===== config.mk =====
export PLATFORM = ihp-sg13g2
export DESIGN_NAME = regfile_sequencer_flat
export DESIGN_NICKNAME = d
export VERILOG_FILES = /design/src/rtl/regfile_sequencer_if.sv /design/src/rtl/regfile_sequencer.sv /design/src/flat_wrapper.sv
export SDC_FILE = /design/constraint.sdc
export NUM_CORES = 1
export LEC_CHECK = 0
export BUFFER_PORTS_ARGS = -buffer_cell sg13g2_buf_4
export CORE_MARGIN = 25
export CORE_UTILIZATION = 51
export DETAILED_ROUTE_END_ITERATION = 10
export MAX_ROUTING_LAYER = Metal4
export PLACE_DENSITY = 0.83
export SYNTH_ARGS = -nofsm -noshare
export SYNTH_HDL_FRONTEND = slang
export SYNTH_SLANG_ARGS = --single-unit

===== constraint.sdc =====
create_clock -name clk -period 1.8 [get_ports clk]
set_clock_uncertainty 0.05 [all_clocks]
set_input_delay 0.18 -clock clk [delete_from_list [all_inputs] [get_ports clk]]
set_output_delay 0.18 -clock clk [all_outputs]
set_load 0.05 [all_outputs]

===== src/rtl/regfile_sequencer_if.sv =====
// rtl/regfile_sequencer_if.sv - register-file port and dump stream bundle for regfile_sequencer
interface regfile_sequencer_if #(
  parameter int WORD_LENGTH = 32,
  parameter int ADDR_W      = 5
);
  logic                   RegWrite;
  logic [ADDR_W-1:0]      WriteRegister;
  logic [WORD_LENGTH-1:0] WriteData;
  logic [ADDR_W-1:0]      ReadRegister1;
  logic [ADDR_W-1:0]      ReadRegister2;
  logic [WORD_LENGTH-1:0] ReadData1;
  logic [WORD_LENGTH-1:0] ReadData2;
  logic                   dump_valid;
  logic                   dump_ready;
  logic [ADDR_W-1:0]      dump_addr;
  logic [WORD_LENGTH-1:0] dump_data;

  modport master (
    output RegWrite, WriteRegister, WriteData,
    output ReadRegister1, ReadRegister2,
    input  ReadData1, ReadData2,
    output dump_valid, dump_addr, dump_data,
    input  dump_ready
  );

  modport slave (
    input  RegWrite, WriteRegister, WriteData,
    input  ReadRegister1, ReadRegister2,
    output ReadData1, ReadData2,
    input  dump_valid, dump_addr, dump_data,
    output dump_ready
  );
endinterface


===== src/rtl/regfile_sequencer.sv =====
// rtl/regfile_sequencer.sv - walks a register file, loading an arithmetic pattern or dumping it as a stream
module regfile_sequencer #(
  parameter int WORD_LENGTH = 32,
  parameter int N           = 32,
  parameter int ADDR_W      = 5
) (
  input  logic                   clk,
  input  logic                   reset,
  input  logic                   start,
  input  logic                   mode,
  input  logic [WORD_LENGTH-1:0] seed,
  input  logic [WORD_LENGTH-1:0] step,
  output logic                   busy,
  output logic                   done,
  regfile_sequencer_if.master    bus
);

  typedef enum logic [2:0] {
    IDLE,
    LOAD,
    READ,
    EMIT0,
    EMIT1,
    DONE
  } state_t;

  localparam logic [ADDR_W-1:0] LAST_IDX  = ADDR_W'(N - 1);
  localparam logic [ADDR_W-1:0] LAST_PAIR = ADDR_W'(N - 2);
  localparam logic [ADDR_W-1:0] ONE       = ADDR_W'(1);
  localparam logic [ADDR_W-1:0] TWO       = ADDR_W'(2);

  state_t                 state;
  state_t                 state_n;
  logic [ADDR_W-1:0]      idx;
  logic [ADDR_W-1:0]      idx_p1;
  logic [WORD_LENGTH-1:0] acc;
  logic [WORD_LENGTH-1:0] step_q;
  logic [WORD_LENGTH-1:0] buf0;
  logic [WORD_LENGTH-1:0] buf1;
  // Last driven indices/data, so the register-file port holds outside its active state
  logic [ADDR_W-1:0]      wr_addr_q;
  logic [WORD_LENGTH-1:0] wr_data_q;
  logic [ADDR_W-1:0]      rd_addr1_q;
  logic [ADDR_W-1:0]      rd_addr2_q;

  assign idx_p1 = idx + ONE;

  // State register; reset aborts any command and parks in IDLE
  always_ff @(posedge clk or negedge reset) begin
    if (!reset) begin
      state <= IDLE;
    end else begin
      state <= state_n;
    end
  end

  // Next-state decode and all outputs, driven straight from state and datapath registers
  always_comb begin
    state_n           = state;
    busy              = (state != IDLE);
    done              = (state == DONE);
    bus.RegWrite      = 1'b0;
    bus.WriteRegister = wr_addr_q;
    bus.WriteData     = wr_data_q;
    bus.ReadRegister1 = rd_addr1_q;
    bus.ReadRegister2 = rd_addr2_q;
    bus.dump_valid    = 1'b0;
    bus.dump_addr     = '0;
    bus.dump_data     = '0;
    case (state)
      IDLE: begin
        if (start) begin
          state_n = mode ? READ : LOAD;
        end
      end
      LOAD: begin
        bus.RegWrite      = 1'b1;
        bus.WriteRegister = idx;
        bus.WriteData     = acc;
        if (idx == LAST_IDX) begin
          state_n = DONE;
        end
      end
      READ: begin
        bus.ReadRegister1 = idx;
        bus.ReadRegister2 = idx_p1;
        state_n           = EMIT0;
      end
      EMIT0: begin
        bus.dump_valid = 1'b1;
        bus.dump_addr  = idx;
        bus.dump_data  = buf0;
        if (bus.dump_ready) begin
          state_n = EMIT1;
        end
      end
      EMIT1: begin
        bus.dump_valid = 1'b1;
        bus.dump_addr  = idx_p1;
        bus.dump_data  = buf1;
        if (bus.dump_ready) begin
          state_n = (idx == LAST_PAIR) ? DONE : READ;
        end
      end
      DONE: begin
        state_n = IDLE;
      end
      default: begin
        state_n = IDLE;
      end
    endcase
  end

  // Datapath: index walk, pattern accumulator, read capture and held port values
  always_ff @(posedge clk or negedge reset) begin
    if (!reset) begin
      idx        <= '0;
      acc        <= '0;
      step_q     <= '0;
      buf0       <= '0;
      buf1       <= '0;
      wr_addr_q  <= '0;
      wr_data_q  <= '0;
      rd_addr1_q <= '0;
      rd_addr2_q <= '0;
    end else begin
      case (state)
        IDLE: begin
          if (start) begin
            idx    <= '0;
            acc    <= seed;
            step_q <= step;
          end
        end
        LOAD: begin
          wr_addr_q <= idx;
          wr_data_q <= acc;
          idx       <= idx_p1;
          acc       <= acc + step_q;
        end
        READ: begin
          rd_addr1_q <= idx;
          rd_addr2_q <= idx_p1;
          buf0       <= bus.ReadData1;
          buf1       <= bus.ReadData2;
        end
        EMIT1: begin
          if (bus.dump_ready && (idx != LAST_PAIR)) begin
            idx <= idx + TWO;
          end
        end
        default: begin
        end
      endcase
    end
  end

endmodule


===== src/flat_wrapper.sv =====
// flat-port wrapper written by rule: the top's interface ports become plain ports
module regfile_sequencer_flat 
#(
  parameter int WORD_LENGTH = 32,
  parameter int N           = 32,
  parameter int ADDR_W      = 5
)
  (clk, reset, start, mode, seed, step, busy, done, bus_RegWrite, bus_WriteRegister, bus_WriteData, bus_ReadRegister1, bus_ReadRegister2, bus_ReadData1, bus_ReadData2, bus_dump_valid, bus_dump_addr, bus_dump_data, bus_dump_ready);
  regfile_sequencer_if #(.WORD_LENGTH(WORD_LENGTH), .ADDR_W(ADDR_W)) bus_i ();
  input  logic clk;
  input  logic reset;
  input  logic start;
  input  logic mode;
  input  logic [WORD_LENGTH-1:0] seed;
  input  logic [WORD_LENGTH-1:0] step;
  output logic busy;
  output logic done;
  output wire logic [$bits(bus_i.RegWrite)-1:0] bus_RegWrite;
  output wire logic [$bits(bus_i.WriteRegister)-1:0] bus_WriteRegister;
  output wire logic [$bits(bus_i.WriteData)-1:0] bus_WriteData;
  output wire logic [$bits(bus_i.ReadRegister1)-1:0] bus_ReadRegister1;
  output wire logic [$bits(bus_i.ReadRegister2)-1:0] bus_ReadRegister2;
  input wire logic [$bits(bus_i.ReadData1)-1:0] bus_ReadData1;
  input wire logic [$bits(bus_i.ReadData2)-1:0] bus_ReadData2;
  output wire logic [$bits(bus_i.dump_valid)-1:0] bus_dump_valid;
  output wire logic [$bits(bus_i.dump_addr)-1:0] bus_dump_addr;
  output wire logic [$bits(bus_i.dump_data)-1:0] bus_dump_data;
  input wire logic [$bits(bus_i.dump_ready)-1:0] bus_dump_ready;
  assign bus_RegWrite = bus_i.RegWrite;
  assign bus_WriteRegister = bus_i.WriteRegister;
  assign bus_WriteData = bus_i.WriteData;
  assign bus_ReadRegister1 = bus_i.ReadRegister1;
  assign bus_ReadRegister2 = bus_i.ReadRegister2;
  assign bus_i.ReadData1 = bus_ReadData1;
  assign bus_i.ReadData2 = bus_ReadData2;
  assign bus_dump_valid = bus_i.dump_valid;
  assign bus_dump_addr = bus_i.dump_addr;
  assign bus_dump_data = bus_i.dump_data;
  assign bus_i.dump_ready = bus_dump_ready;
  regfile_sequencer #(.WORD_LENGTH(WORD_LENGTH), .N(N), .ADDR_W(ADDR_W)) u_core (.clk(clk), .reset(reset), .start(start), .mode(mode), .seed(seed), .step(step), .busy(busy), .done(done), .bus(bus_i));
endmodule

Word-level counts from Yosys, hierarchy flattened:

Index checks and enable logic that the tools add are counted.

* input bits: 133
* word-level logic and storage cells: 56
* flip-flop bits (word level): 183

* add/subtract/negate cells: 3
* mux-type cells: 20
* equal/unequal tests: 13
* reductions and logical operators: 10

Operator list (count)
* 32-bit one-hot mux with 2 select lines: 2
* 32-bit 2-to-1 mux: 2
* 32-bit adder: 1
* 5-bit 2-to-1 mux: 5
* 3-bit 2-to-1 mux: 5
* 3-bit one-hot mux with 5 select lines: 1
* 5-bit one-hot mux with 3 select lines: 1
* 5-bit equality test, second input constant: 2
* 5-bit one-hot mux with 2 select lines: 1
* 3-bit by 2-bit equality test with 1-bit output, second input constant: 2
* 3-bit equality test, second input constant: 2
* 2-bit != test, second input constant: 3
* 3-bit nonzero test: 2
* 5-bit by 1-bit adder with 5-bit output, second input constant: 1
* 5-bit by 2-bit adder with 5-bit output, second input constant: 1
* 5-bit != test, second input constant: 1
* 2-bit by 1-bit != test with 1-bit output, second input constant: 2
* 2-bit AND reduction: 2
* 4-bit AND reduction: 1
* 3-bit by 1-bit equality test with 1-bit output, second input constant: 1
* 3-bit zero test: 1
* 3-bit AND reduction: 1
* 1-bit 2-to-1 mux: 2
* 2-bit 2-to-1 mux: 1
* 3 further kinds: 3

Longest topological paths before layout:

Gate-level depths: netlist of run 1.

* depth in word-level cells: 4
* depth in mapped cells: 13

Worst setup path before layout of run 1:

Ideal clock, no wire load.

* kind: register to register
* start point: register u_core.step_q[1]
* end point: register u_core.acc[26]
* cell stages (with the launch flop): 13
* arrival time: 1.696 ns
* path buffers: 1
* period minus slack after synthesis: 1.868 ns
* setup slack: -0.068 ns
* setup time: 0.122 ns
* path through: dfrbpq_1 nand3_1 a221oi_1 or3_2 nand4_1 buf_4 a21oi_2 nor4_2 nor4_2 nand3_1 a22oi_1 nand4_1 nand4_1

* cells in the longest elaborated chain, start to end: 2

Ends and longest elaborated chain
* start, declared: RTL line regfile_sequencer.sv:37 `logic [WORD_LENGTH-1:0] step_q;`
* start signal, assigned: RTL line regfile_sequencer.sv:132 `step_q <= step;`
* 32-bit adder: RTL line regfile_sequencer.sv:139 `acc <= acc + step_q;`
* 32-bit one-hot mux with 2 select lines: RTL line regfile_sequencer.sv:127 `case (state)`
* end signal, assigned: RTL line regfile_sequencer.sv:139
* end, declared: RTL line regfile_sequencer.sv:36 `logic [WORD_LENGTH-1:0] acc;`

Every way passes these cells.
A chain may end at the register's enable or synchronous reset.

Worst setup path in the final report of run 1:

* start point: register u_core.acc[0]
* end point: register u_core.acc[26]

* cells in the longest elaborated chain, start to end: 2

Ends and longest elaborated chain (RTL line)
* 32-bit adder: regfile_sequencer.sv:139
* 32-bit one-hot mux with 2 select lines: regfile_sequencer.sv:127

Every way passes these cells.

==> results of run 1 <==
-- routing by layer --
layer / part of all wire / global-route usage / wire length [microns]
Metal5: 0 / - / 0
Metal4: 0.072 / 0.0102 / 3620
Metal2: 0.51 / 0.291 / 25800
Metal3: 0.42 / 0.172 / 21200
-- where the power goes --
| group | switching (mW) | internal, mW | total [mW] |
|---|---|---|---|
| logic | 7.02 | 5.17 | 12.2 |
| clock network | 1.37 | 2.65 | 4.02 |
| registers | 0.963 | 8.34 | 9.30 |
-- path summary, 6_finish.rpt --
kind / startpoint / endpoint / slack, ps / depth (start not counted)
worst min-delay path: reset / u_core.acc[1]$_DFFE_PN0P_ / 20 / 1
worst min register to register: u_core.wr_data_q[10]$_DFF_PN0_ / u_core.wr_data_q[10]$_DFF_PN0_ / 250 / 2
worst max-delay path: u_core.acc[0]$_DFFE_PN0P_ / u_core.acc[26]$_DFFE_PN0P_ / -150 / 13
worst max register to register: u_core.acc[0]$_DFFE_PN0P_ / u_core.acc[26]$_DFFE_PN0P_ / -150 / 13
max in group asynchronous: reset / u_core.buf1[28]$_DFFE_PN0P_ / 1060 / 4
min in group clk: seed[30] / u_core.acc[30]$_DFFE_PN0P_ / 20 / 3
-- cells in the final DEF (no fill, tap or decap), types with 7 or more instances in the layout --
master,synthesis,final
o21ai_1,124,124
buf_4,6,228
a21oi_1,59,54
dfrbpq_2,0,9
nand4_1,15,15
nand3b_1,10,10
and2_1,16,13
buf_1,86,165
nand2_1,80,78
or2_1,10,10
nand3_1,44,44
buf_2,1,36
a221oi_1,12,12
buf_16,0,16
mux2_1,100,100
xnor2_1,17,17
xor2_1,21,21
a21o_1,19,19
nand2b_1,14,13
a21oi_2,2,7
inv_1,80,87
nor3_1,12,10
dlygate4sd3_1,0,120
buf_8,6,45
dfrbpq_1,183,174
nor2_1,48,44
a22oi_1,67,67
-- worst max-delay path: stages, from the launching register on --
cell and delay [ps]:
dfrbpq_2 190, nand3_1 120, a221oi_1 180, or3_2 150
nand4_1 130, buf_8 120, a21oi_2 110, nor3_2 50
nor4_2 150, buf_8 120, nand3_1 80, a22oi_1 170
nand4_1 130, nand4_1 70
-- through the flow --
step	setup WS (ps)	area (sq um)
6_report	-150	25800
5_1_grt	-273	25800
4_1_cts	-103	25400
3_5_place_dp	-137	21800
3_3_place_gp	-58.6	21800
2_1_floorplan	-2.78	18000
-- layout make-up --
class,count,share of cell area
clock buffer,49,0.0583
sequential,183,0.348
multi-input combinational,701,0.301
inverter,80,0.0170
clock inverter,9,0.00190
timing repair buffer,561,0.274
-- repair_timing --
action	CTS	global route
gates resized for setup	31	43
hold endpoints to repair	118	2
pin swaps	31	34
gates cloned	0	0
hold buffers	118	2
endpoints found under the setup margin	90	91
setup buffers	7	30
-- flip-flops by register name, summed over array words and instances, names as in the netlist --
name,count
u_core.acc,32
u_core.step_q,32
u_core.buf0,32
u_core.state,3
u_core.rd_addr1_q,5
u_core.wr_data_q,32
u_core.rd_addr2_q,5
u_core.idx,5
u_core.wr_addr_q,5
u_core.buf1,32
-- kinds of logic (layout without fill, tap and decap cells) --
group	count (synthesis)	in the layout
muxes	101	101
DFF	183	183
and+or+nand+nor	279	279
xor gates and xnor gates	38	38
buffers and inverters	179	699
AOI/OAI and AO/OA	283	283
==> results.md, run 1 <==
- Die width: 238 microns
- Fillers: 1282
- DP Wirelength: 33700 microns
- Pleak: 830 nW
- Layout cell share with drive strength beyond 1: 0.231
- Setup WS post-layout: -150 ps
- Synthesized instance count: 1063
- Final setup TNS: -1910 ps
- CP Capture Type: flop
- Num CTS Buffers: 49
- ANT cells: 0
- Hold WC Path Type: primary input to async pin
- I/O Buffers: 220
- Min cycle time layout: 1950 ps
- Layout overhead on the synthesized area: 43.9%
- I/O pin count: 221
- Vias per cell: 6.45
- Total Power: 25.5 mW
- Clk root buf: buf_8
- Post-synthesis simple-gate area fraction: 0.137
- Crit Path Class: flop to flop
- Area leader, netlist: dfrbpq_1
- Routed Antenna Nets: 0
- Layout net count: 1709
- Synth Flop Type: dfrbpq_1
- CP startpoint kind: flop
- Total wire length: 50600 microns
- WL per Instance: 32.0 microns
- Fmax achieved: 513 MHz
- Setup violators final: 20
- WP data arrival: 2150 ps
- Largest net degree at the start of global routing: 17
- Std cell rows: 49
- Initial antenna violation count: 0
- Worst-path clk slew: 30 ps
- Total track usage: 0.159
- Post-synthesis cell area: 17900 sq um
- # DRC: 0
- Post-synth top area share: 0.500
- Congestion Overflow GR: 0
- Final Cycle Share: 1.08
- Post-Layout Cell Count: 1583
- Multi-input logic area: 7760 sq um
- Drt first-iter violations: 770
- Worst-Skew Late Latency: 370 ps
- Worst-Margin Slew: 380 ps
- Max-fanout violation count: 1
- Status: finished, violations left
- Max Cap Viol: 0
- Power per standard cell area: 988 nW/um^2
- Xor/xnor share of the synthesized area: 0.0308
- Synth top cells by count: dfrbpq_1, o21ai_1, mux2_1
- Sequential Area: 8980 sq um
- Multiplexer share of the synthesized area: 0.102
- Critical path required time: 2000 ps
- Sequential area share after synthesis: 0.500
- Tap cells: 0
- Fin. Hold Viols: 0
- Final Util: 0.746
- Most frequent cell after synthesis: dfrbpq_1
- Maximum VDD drop: 0.0138 V
- Starting Density: 0.519
- Die Ht: 238 microns
- Area contributors post-synth: dfrbpq_1, mux2_1, o21ai_1, a22oi_1, buf_1
- Largest family of logic cells by synthesized area: compound AO/OA/AOI/OAI gates
- Distinct cells, synth: 35
- Final Max Slew Viols: 0
- Vias: 10.2k
- Synthesized Nets: 1196
- Placed Cells: 1371
- Clock tree buffer depth: 3
- Number of global-route vias before repair: 10.1k
- H-tree levels: 5
- Full die area: 56400 sq um
- RSZ-0062 raised after global routing: true
- Compound-Gate Fraction of Synth Area: 0.158
- Placer Congestion: 0.726
- Post-synthesis register bit count: 183
- Drt first pass iters: 5
- Violated checks: fanout limit, setup timing
- Final Hold Slack: 16.0 ps
- Synthesis Warnings: 1
- CTS tree: done
- Core area: 34600 sq um
- Worst Path Max Fanout: 6
- Slew margin rel.: 0.848
- CTS Sinks: 183
- Mean post-synth cell area: 16.9 sq um
- First-pass GRT wire length: 74400 microns
Note: power is estimated with default switching activity, not from simulation.
==> run 2, diff against run 1 <==
Settings changed: ABC_AREA set to 1, BUFFER_PORTS_ARGS -buffer_cell sg13g2_buf_4 to unset, DONT_BUFFER_PORTS set to 1, PLACE_DENSITY 0.83 to 0.76.
==> results.md, run 2 <==
- Die Ht: 233 microns (-2.0%)
- Worst Path Max Fanout: 2 (-4)
- Std cell rows: 47 (-4.1%)
- Sequential area share after synthesis: 0.526 (+0.0267)
- Synthesized instance count: 1090 (+2.5%)
- Violated checks: hold timing, fanout limit, setup timing
- Distinct cells, synth: 30 (-14%)
- Metal3 Routed Length: 20100 microns (-5.3%)
- Congestion Overflow GR: 0 (unchanged)
- Mean post-synth cell area: 15.6 sq um (-7.4%)
- I/O pin count: 221 (unchanged)
- Slowest cell on crit path: dfrbpq_1
- Max Cap Viol: 0 (unchanged)
- Commonest non-fill, non-tap cells in the layout: buf_1, dfrbpq_1, nand2_1
- Synth Flop Type: dfrbpq_1
- Worst-Skew Late Latency: 380 ps (about the same)
- Worst path max stage delay: 190 ps (about the same)
- Total wire length: 47500 microns (-6.1%)
- Final Max Slew Viols: 0 (unchanged)
- Crit Path Class: flop to flop
- Area contributors post-synth: dfrbpq_1, nand2_1, o21ai_1, a21oi_1, mux2_1
- Hold WC Path Type: primary input to async pin
- Worst-Margin Slew: 379 ps (-0.978 ps)
- Placer Congestion: 0.732 (+0.90%)
- Num CTS Buffers: 49 (unchanged)
- Layout cell share with drive strength beyond 1: 0.165 (-0.0660)
- Clock tree buffer depth: 3 (unchanged)
- Synthesized Nets: 1223 (+2.3%)
- Commonest non-fill, non-tap cell in the layout: buf_1
- Slew margin rel.: 0.849 (about the same)
- Fmax achieved: 360 MHz (-30%)
- R2R depth: 35 (+22)
- DR WL Metal4: 2950 microns (-18%)
- Final Hold Slack: -80.3 ps (-96.3 ps)
- CP startpoint kind: flop
- Status: finished, violations left
- Full die area: 54200 sq um (-4.0%)
- Min cycle time layout: 2780 ps (+827 ps)
- Die width: 233 microns (-2.0%)
- Critical path required time: 1990 ps (about the same)
- Vias per cell: 6.01 (-6.9%)
- Drt first pass iters: 5 (unchanged)
- Final setup TNS: -14070 ps (-12160 ps)
- Post-synthesis register bit count: 183 (unchanged)
- Total track usage: 0.154 (-0.00511)
- Layout overhead on the synthesized area: 37.5%
- Setup violators final: 23 (+15%)
- Synth top cells by count: dfrbpq_1, nand2_1, o21ai_1
- I/O Buffers: 0 (-100%)
- Synthesis Warnings: 1 (unchanged)
- Most frequent cell after synthesis: dfrbpq_1
- Clk root buf: buf_8
- Number of global-route vias before repair: 9647 (-4.8%)
- DP Wirelength: 28700 microns (-15%)
- CTS Sinks: 183 (unchanged)
- RSZ-0062 raised after global routing: true
- Drt first-iter violations: 798 (+3.6%)
- Area leader, netlist: dfrbpq_1
- WP buf/inv: 2 (unchanged)
- Initial antenna violation count: 0 (unchanged)
- Starting Density: 0.527 (+0.00816)
- ANT cells: 0 (unchanged)
- CP Depth: 35 (+22)
- CP Capture Type: flop
- Core area: 32300 sq um (-6.5%)
- WL per Instance: 30.0 microns (-6.3%)
- Critical path's top delay family: simple AND/OR/NAND/NOR gates
- Tap cells: 0 (unchanged)
- Worst-path clk slew: 30 ps (about the same)
- Setup WS post-layout: -977 ps (-827 ps)
- Post-synth top area share: 0.526 (+0.0267)
- Post-synthesis cell area: 17000 sq um (-5.1%)
- Final Cycle Share: 1.54 (+0.459)
- Layout net count: 1712 (+0.18%)
- Largest net degree at the start of global routing: 138 (+121)
- CTS tree: done
- H-tree levels: 5 (unchanged)
- First-pass GRT wire length: 69700 microns (-6.2%)
- CP dominant cell by count: nand2_2
- Routed Antenna Nets: 0 (unchanged)
- Max-fanout violation count: 1 (unchanged)
- WP data arrival: 2970 ps (+820 ps)
- Sum of routed wire segments on Metal2: 24500 microns (-5.1%)
- Fin. Hold Viols: 65 (+65)
- Vias: 9528 (-6.7%)
- # DRC: 0 (unchanged)
run 2: metrics by stage:
step / util / std cells / hold WS (ps) / instance area [sq um] / setup slack [ps]
6_report: 0.724 / 1586 / -80.3 / 23400 / -977
5_1_grt: 0.724 / 1586 / 14.8 / 23400 / -1210
4_1_cts: 0.722 / 1604 / 2.56 / 23300 / -756
3_5_place_dp: 0.572 / 1275 / 236 / 18500 / -764
3_3_place_gp: 0.572 / 1275 / 233 / 18500 / -617
2_1_floorplan: - / 1090 / 221 / 17000 / -496
run 2: worst register-to-register path, delay by kind of cell, from the launching register on:
family	cells	stage delay, ps
buf+inv	2	190
compound gates	4	510
flops	1	190
simple gates	28	1660
xor+xnor	1	90
run 2: what timing repair did:
action,4_1_cts,5_1_grt
hold buffers,131,1
pin swaps,16,22
hold endpoints to repair,176,2
cloned,0,0
setup endpoints to repair,93,84
setup buffers,149,32
resized for setup,52,61
run 2: layout make-up:
type	count	area, sq um
timing repair buffer	489	5210
sequential	183	8980
clock buffer	49	1500
fill	1301	8910
inverter	146	871
clock inverter	9	49.0
multi-input combinational	710	6810
run 2: routing by layer:
metal	global-route usage	part of all wire
Metal2	0.282	0.52
Metal3	0.168	0.42
Metal4	0.00704	0.062
Metal5	-	0
run 2: worst paths after layout:
check                                            from                             to  slack (ps)
max                         u_core.acc[0]$_DFFE_PN0P_     u_core.acc[28]$_DFFE_PN0P_        -980
min                                             reset  u_core.wr_data_q[5]$_DFF_PN0_         -80
max reg2reg                 u_core.acc[0]$_DFFE_PN0P_     u_core.acc[28]$_DFFE_PN0P_        -980
min reg2reg                u_core.buf1[3]$_DFFE_PN0P_     u_core.buf1[3]$_DFFE_PN0P_         240
max in group asynchronous                       reset     u_core.acc[22]$_DFFE_PN0P_         320
min in group clk                                 mode    u_core.state[0]$_DFFE_PN0P_          20
run 2: logic make-up after synthesis:
group	after synthesis	share of synthesized area
AND/OR/NAND/NOR	373	0.177
AO/OA/AOI/OAI	263	0.147
buffers and inverters	197	0.0769
flip-flops	183	0.526
multiplexers	46	0.0491
XOR/XNOR	28	0.0239
Power of run 2 is not shown: default switching activity piles up to over one toggle a cycle in this logic, so the estimate is an artifact.
==> run 3, diff against run 2 <==
Settings changed: REMOVE_ABC_BUFFERS set to 1.
==> results.md, run 3 (synthesis results as in run 2) <==
- Num CTS Buffers: 49 (unchanged)
- Full die area: 54200 sq um (unchanged)
- Starting Density: 0.527 (unchanged)
- Final Hold Slack: -98.5 ps (-18.2 ps)
- Routed Antenna Nets: 0 (unchanged)
- First-pass GRT wire length: 66500 microns (-4.6%)
- Fillers: 1380 (+6.1%)
- Violated checks: hold timing, fanout limit, setup timing
- Layout cell share with drive strength beyond 1: 0.164 (-0.000905)
- R2R depth: 31 (-11%)
- Die Ht: 233 microns (unchanged)
- Post-route cell area: 23200 sq um (-0.78%)
- Number of global-route vias before repair: 9468 (-1.9%)
- Vias per cell: 5.83 (-3.0%)
- Slowest cell on crit path: dfrbpq_2
- Most Used Layer, Global Route: Metal2
- Slew margin rel.: 0.887 (+0.0381)
- Drt first pass iters: 4 (-1)
- Largest net degree at the start of global routing: 144 (+4.3%)
- Layout net count: 1678 (-2.0%)
- CTS Sinks: 183 (unchanged)
- CTS tree: done
- Crit Path Class: flop to flop
- Metal2 track demand over resource: 0.275 (-0.00696)
- Worst-Margin Slew: 284 ps (-95.6 ps)
- Commonest non-fill, non-tap cells in the layout: buf_1, dfrbpq_1, nand2_1
- RSZ-0062 raised after global routing: true
- Max Cap Viol: 0 (unchanged)
- Hold WC Path Type: primary input to async pin
- Total wire length: 43500 microns (-8.5%)
- DP Wirelength: 28500 microns (-0.88%)
- Final Cycle Share: 1.50 (-0.0441)
- Vias: 9043 (-5.1%)
- Std cell rows: 47 (unchanged)
- Fmax achieved: 371 MHz (+2.9%)
- Placed instance area: 18500 sq um (+0.14%)
- GR Layer Usage Metal3: 0.143 (-0.0252)
- Worst-path clk slew: 30 ps (about the same)
- Die width: 233 microns (unchanged)
- Placer Congestion: 0.666 (-9.0%)
- I/O Buffers: 0 (unchanged)
- I/O pin count: 221 (unchanged)
- Initial antenna violation count: 0 (unchanged)
- Worst path max stage delay: 190 ps (about the same)
- Drt first-iter violations: 690 (-14%)
- WL per Instance: 28.0 microns (-6.5%)
- CP dominant cell by count: buf_1
- ANT cells: 0 (unchanged)
- Critical path required time: 1990 ps (about the same)
- Fin. Hold Viols: 142 (+120%)
- CP startpoint kind: flop
- Clk root buf: buf_8
- Setup violators final: 21 (-8.7%)
- Commonest non-fill, non-tap cell in the layout: buf_1
- Congestion Overflow GR: 0 (unchanged)
- Core area: 32300 sq um (unchanged)
- Clock tree buffer depth: 3 (unchanged)
- Metal4 Use GR: 0.0190 (+0.0119)
- Worst-Skew Late Latency: 370 ps (about the same)
- Layout overhead on the synthesized area: 36.4%
- Status: finished, violations left
- # DRC: 0 (unchanged)
- Worst slack, placed: -714 ps (+49.8 ps)
- CP Capture Type: flop
- H-tree levels: 5 (unchanged)
- Worst Path Max Fanout: 2 (unchanged)
- Min cycle time layout: 2700 ps (-79.5 ps)
- Final Max Slew Viols: 0 (unchanged)
- Max-fanout violation count: 1 (unchanged)
- WP data arrival: 2890 ps (-80 ps)
- Setup WS post-layout: -897 ps (+79.5 ps)
- Final setup TNS: -10570 ps (+3490 ps)
- Tap cells: 0 (unchanged)
- Total track usage: 0.145 (-0.00829)
## run 3: cell types whose count changed in the layout (fill, tap and decap cells not counted), sizes merged
cell / previous run / this run
buf: 406 / 374
dlygate4sd3: 132 / 130
## run 3: metal layers
layer	wire, microns	part of all wire
Metal2	23400	0.54
Metal3	16700	0.38
Metal4	3370	0.078
Metal5	0	0
## run 3: worst paths after layout
| check | start | end | slack, ps |
|---|---|---|---|
| worst max register to register | u_core.acc[0]$_DFFE_PN0P_ | u_core.acc[8]$_DFFE_PN0P_ | -900 |
| worst min register to register | u_core.buf1[21]$_DFFE_PN0P_ | u_core.buf1[21]$_DFFE_PN0P_ | 240 |
| max in group asynchronous | reset | u_core.wr_data_q[31]$_DFF_PN0_ | 660 |
| worst min-delay path | reset | u_core.buf1[14]$_DFFE_PN0P_ | -100 |
| min in group clk | seed[14] | u_core.acc[14]$_DFFE_PN0P_ | 30 |
| worst max-delay path | u_core.acc[0]$_DFFE_PN0P_ | u_core.acc[8]$_DFFE_PN0P_ | -900 |
## run 3: final cells by class
| class | count | area, sq um | area share |
|---|---|---|---|
| inverters | 146 | 871 | 0.0375 |
| clock buffers | 49 | 1500 | 0.0648 |
| repair buffers | 455 | 5030 | 0.217 |
| clock inverters | 9 | 49.0 | 0.00211 |
| flip-flops and latches | 183 | 8970 | 0.386 |
| multi-input cells | 710 | 6800 | 0.293 |
## run 3: metrics by stage
step | hold WS (ps) | utilization | cells
2_1_floorplan | 221 | - | 1039
3_3_place_gp | 232 | 0.573 | 1281
3_5_place_dp | 236 | 0.573 | 1281
4_1_cts | 15.5 | 0.716 | 1580
5_1_grt | 8.79 | 0.719 | 1552
6_report | -98.5 | 0.719 | 1552
## run 3: worst max-delay path, delay by kind of cell (launching register included)
kind / cells / cell delay [ps]
buffers and inverters: 17 / 1160
and+or+nand+nor: 10 / 630
AOI/OAI and AO/OA: 4 / 520
DFF: 1 / 190
## run 3: timing repair
action	4_1_cts	5_1_grt
setup endpoints to repair	75	92
pin swaps	10	21
hold buffers	130	0
setup buffers	136	28
resized for setup	47	67
hold endpoints to repair	170	0
Power of run 3 is left out for the same reason.
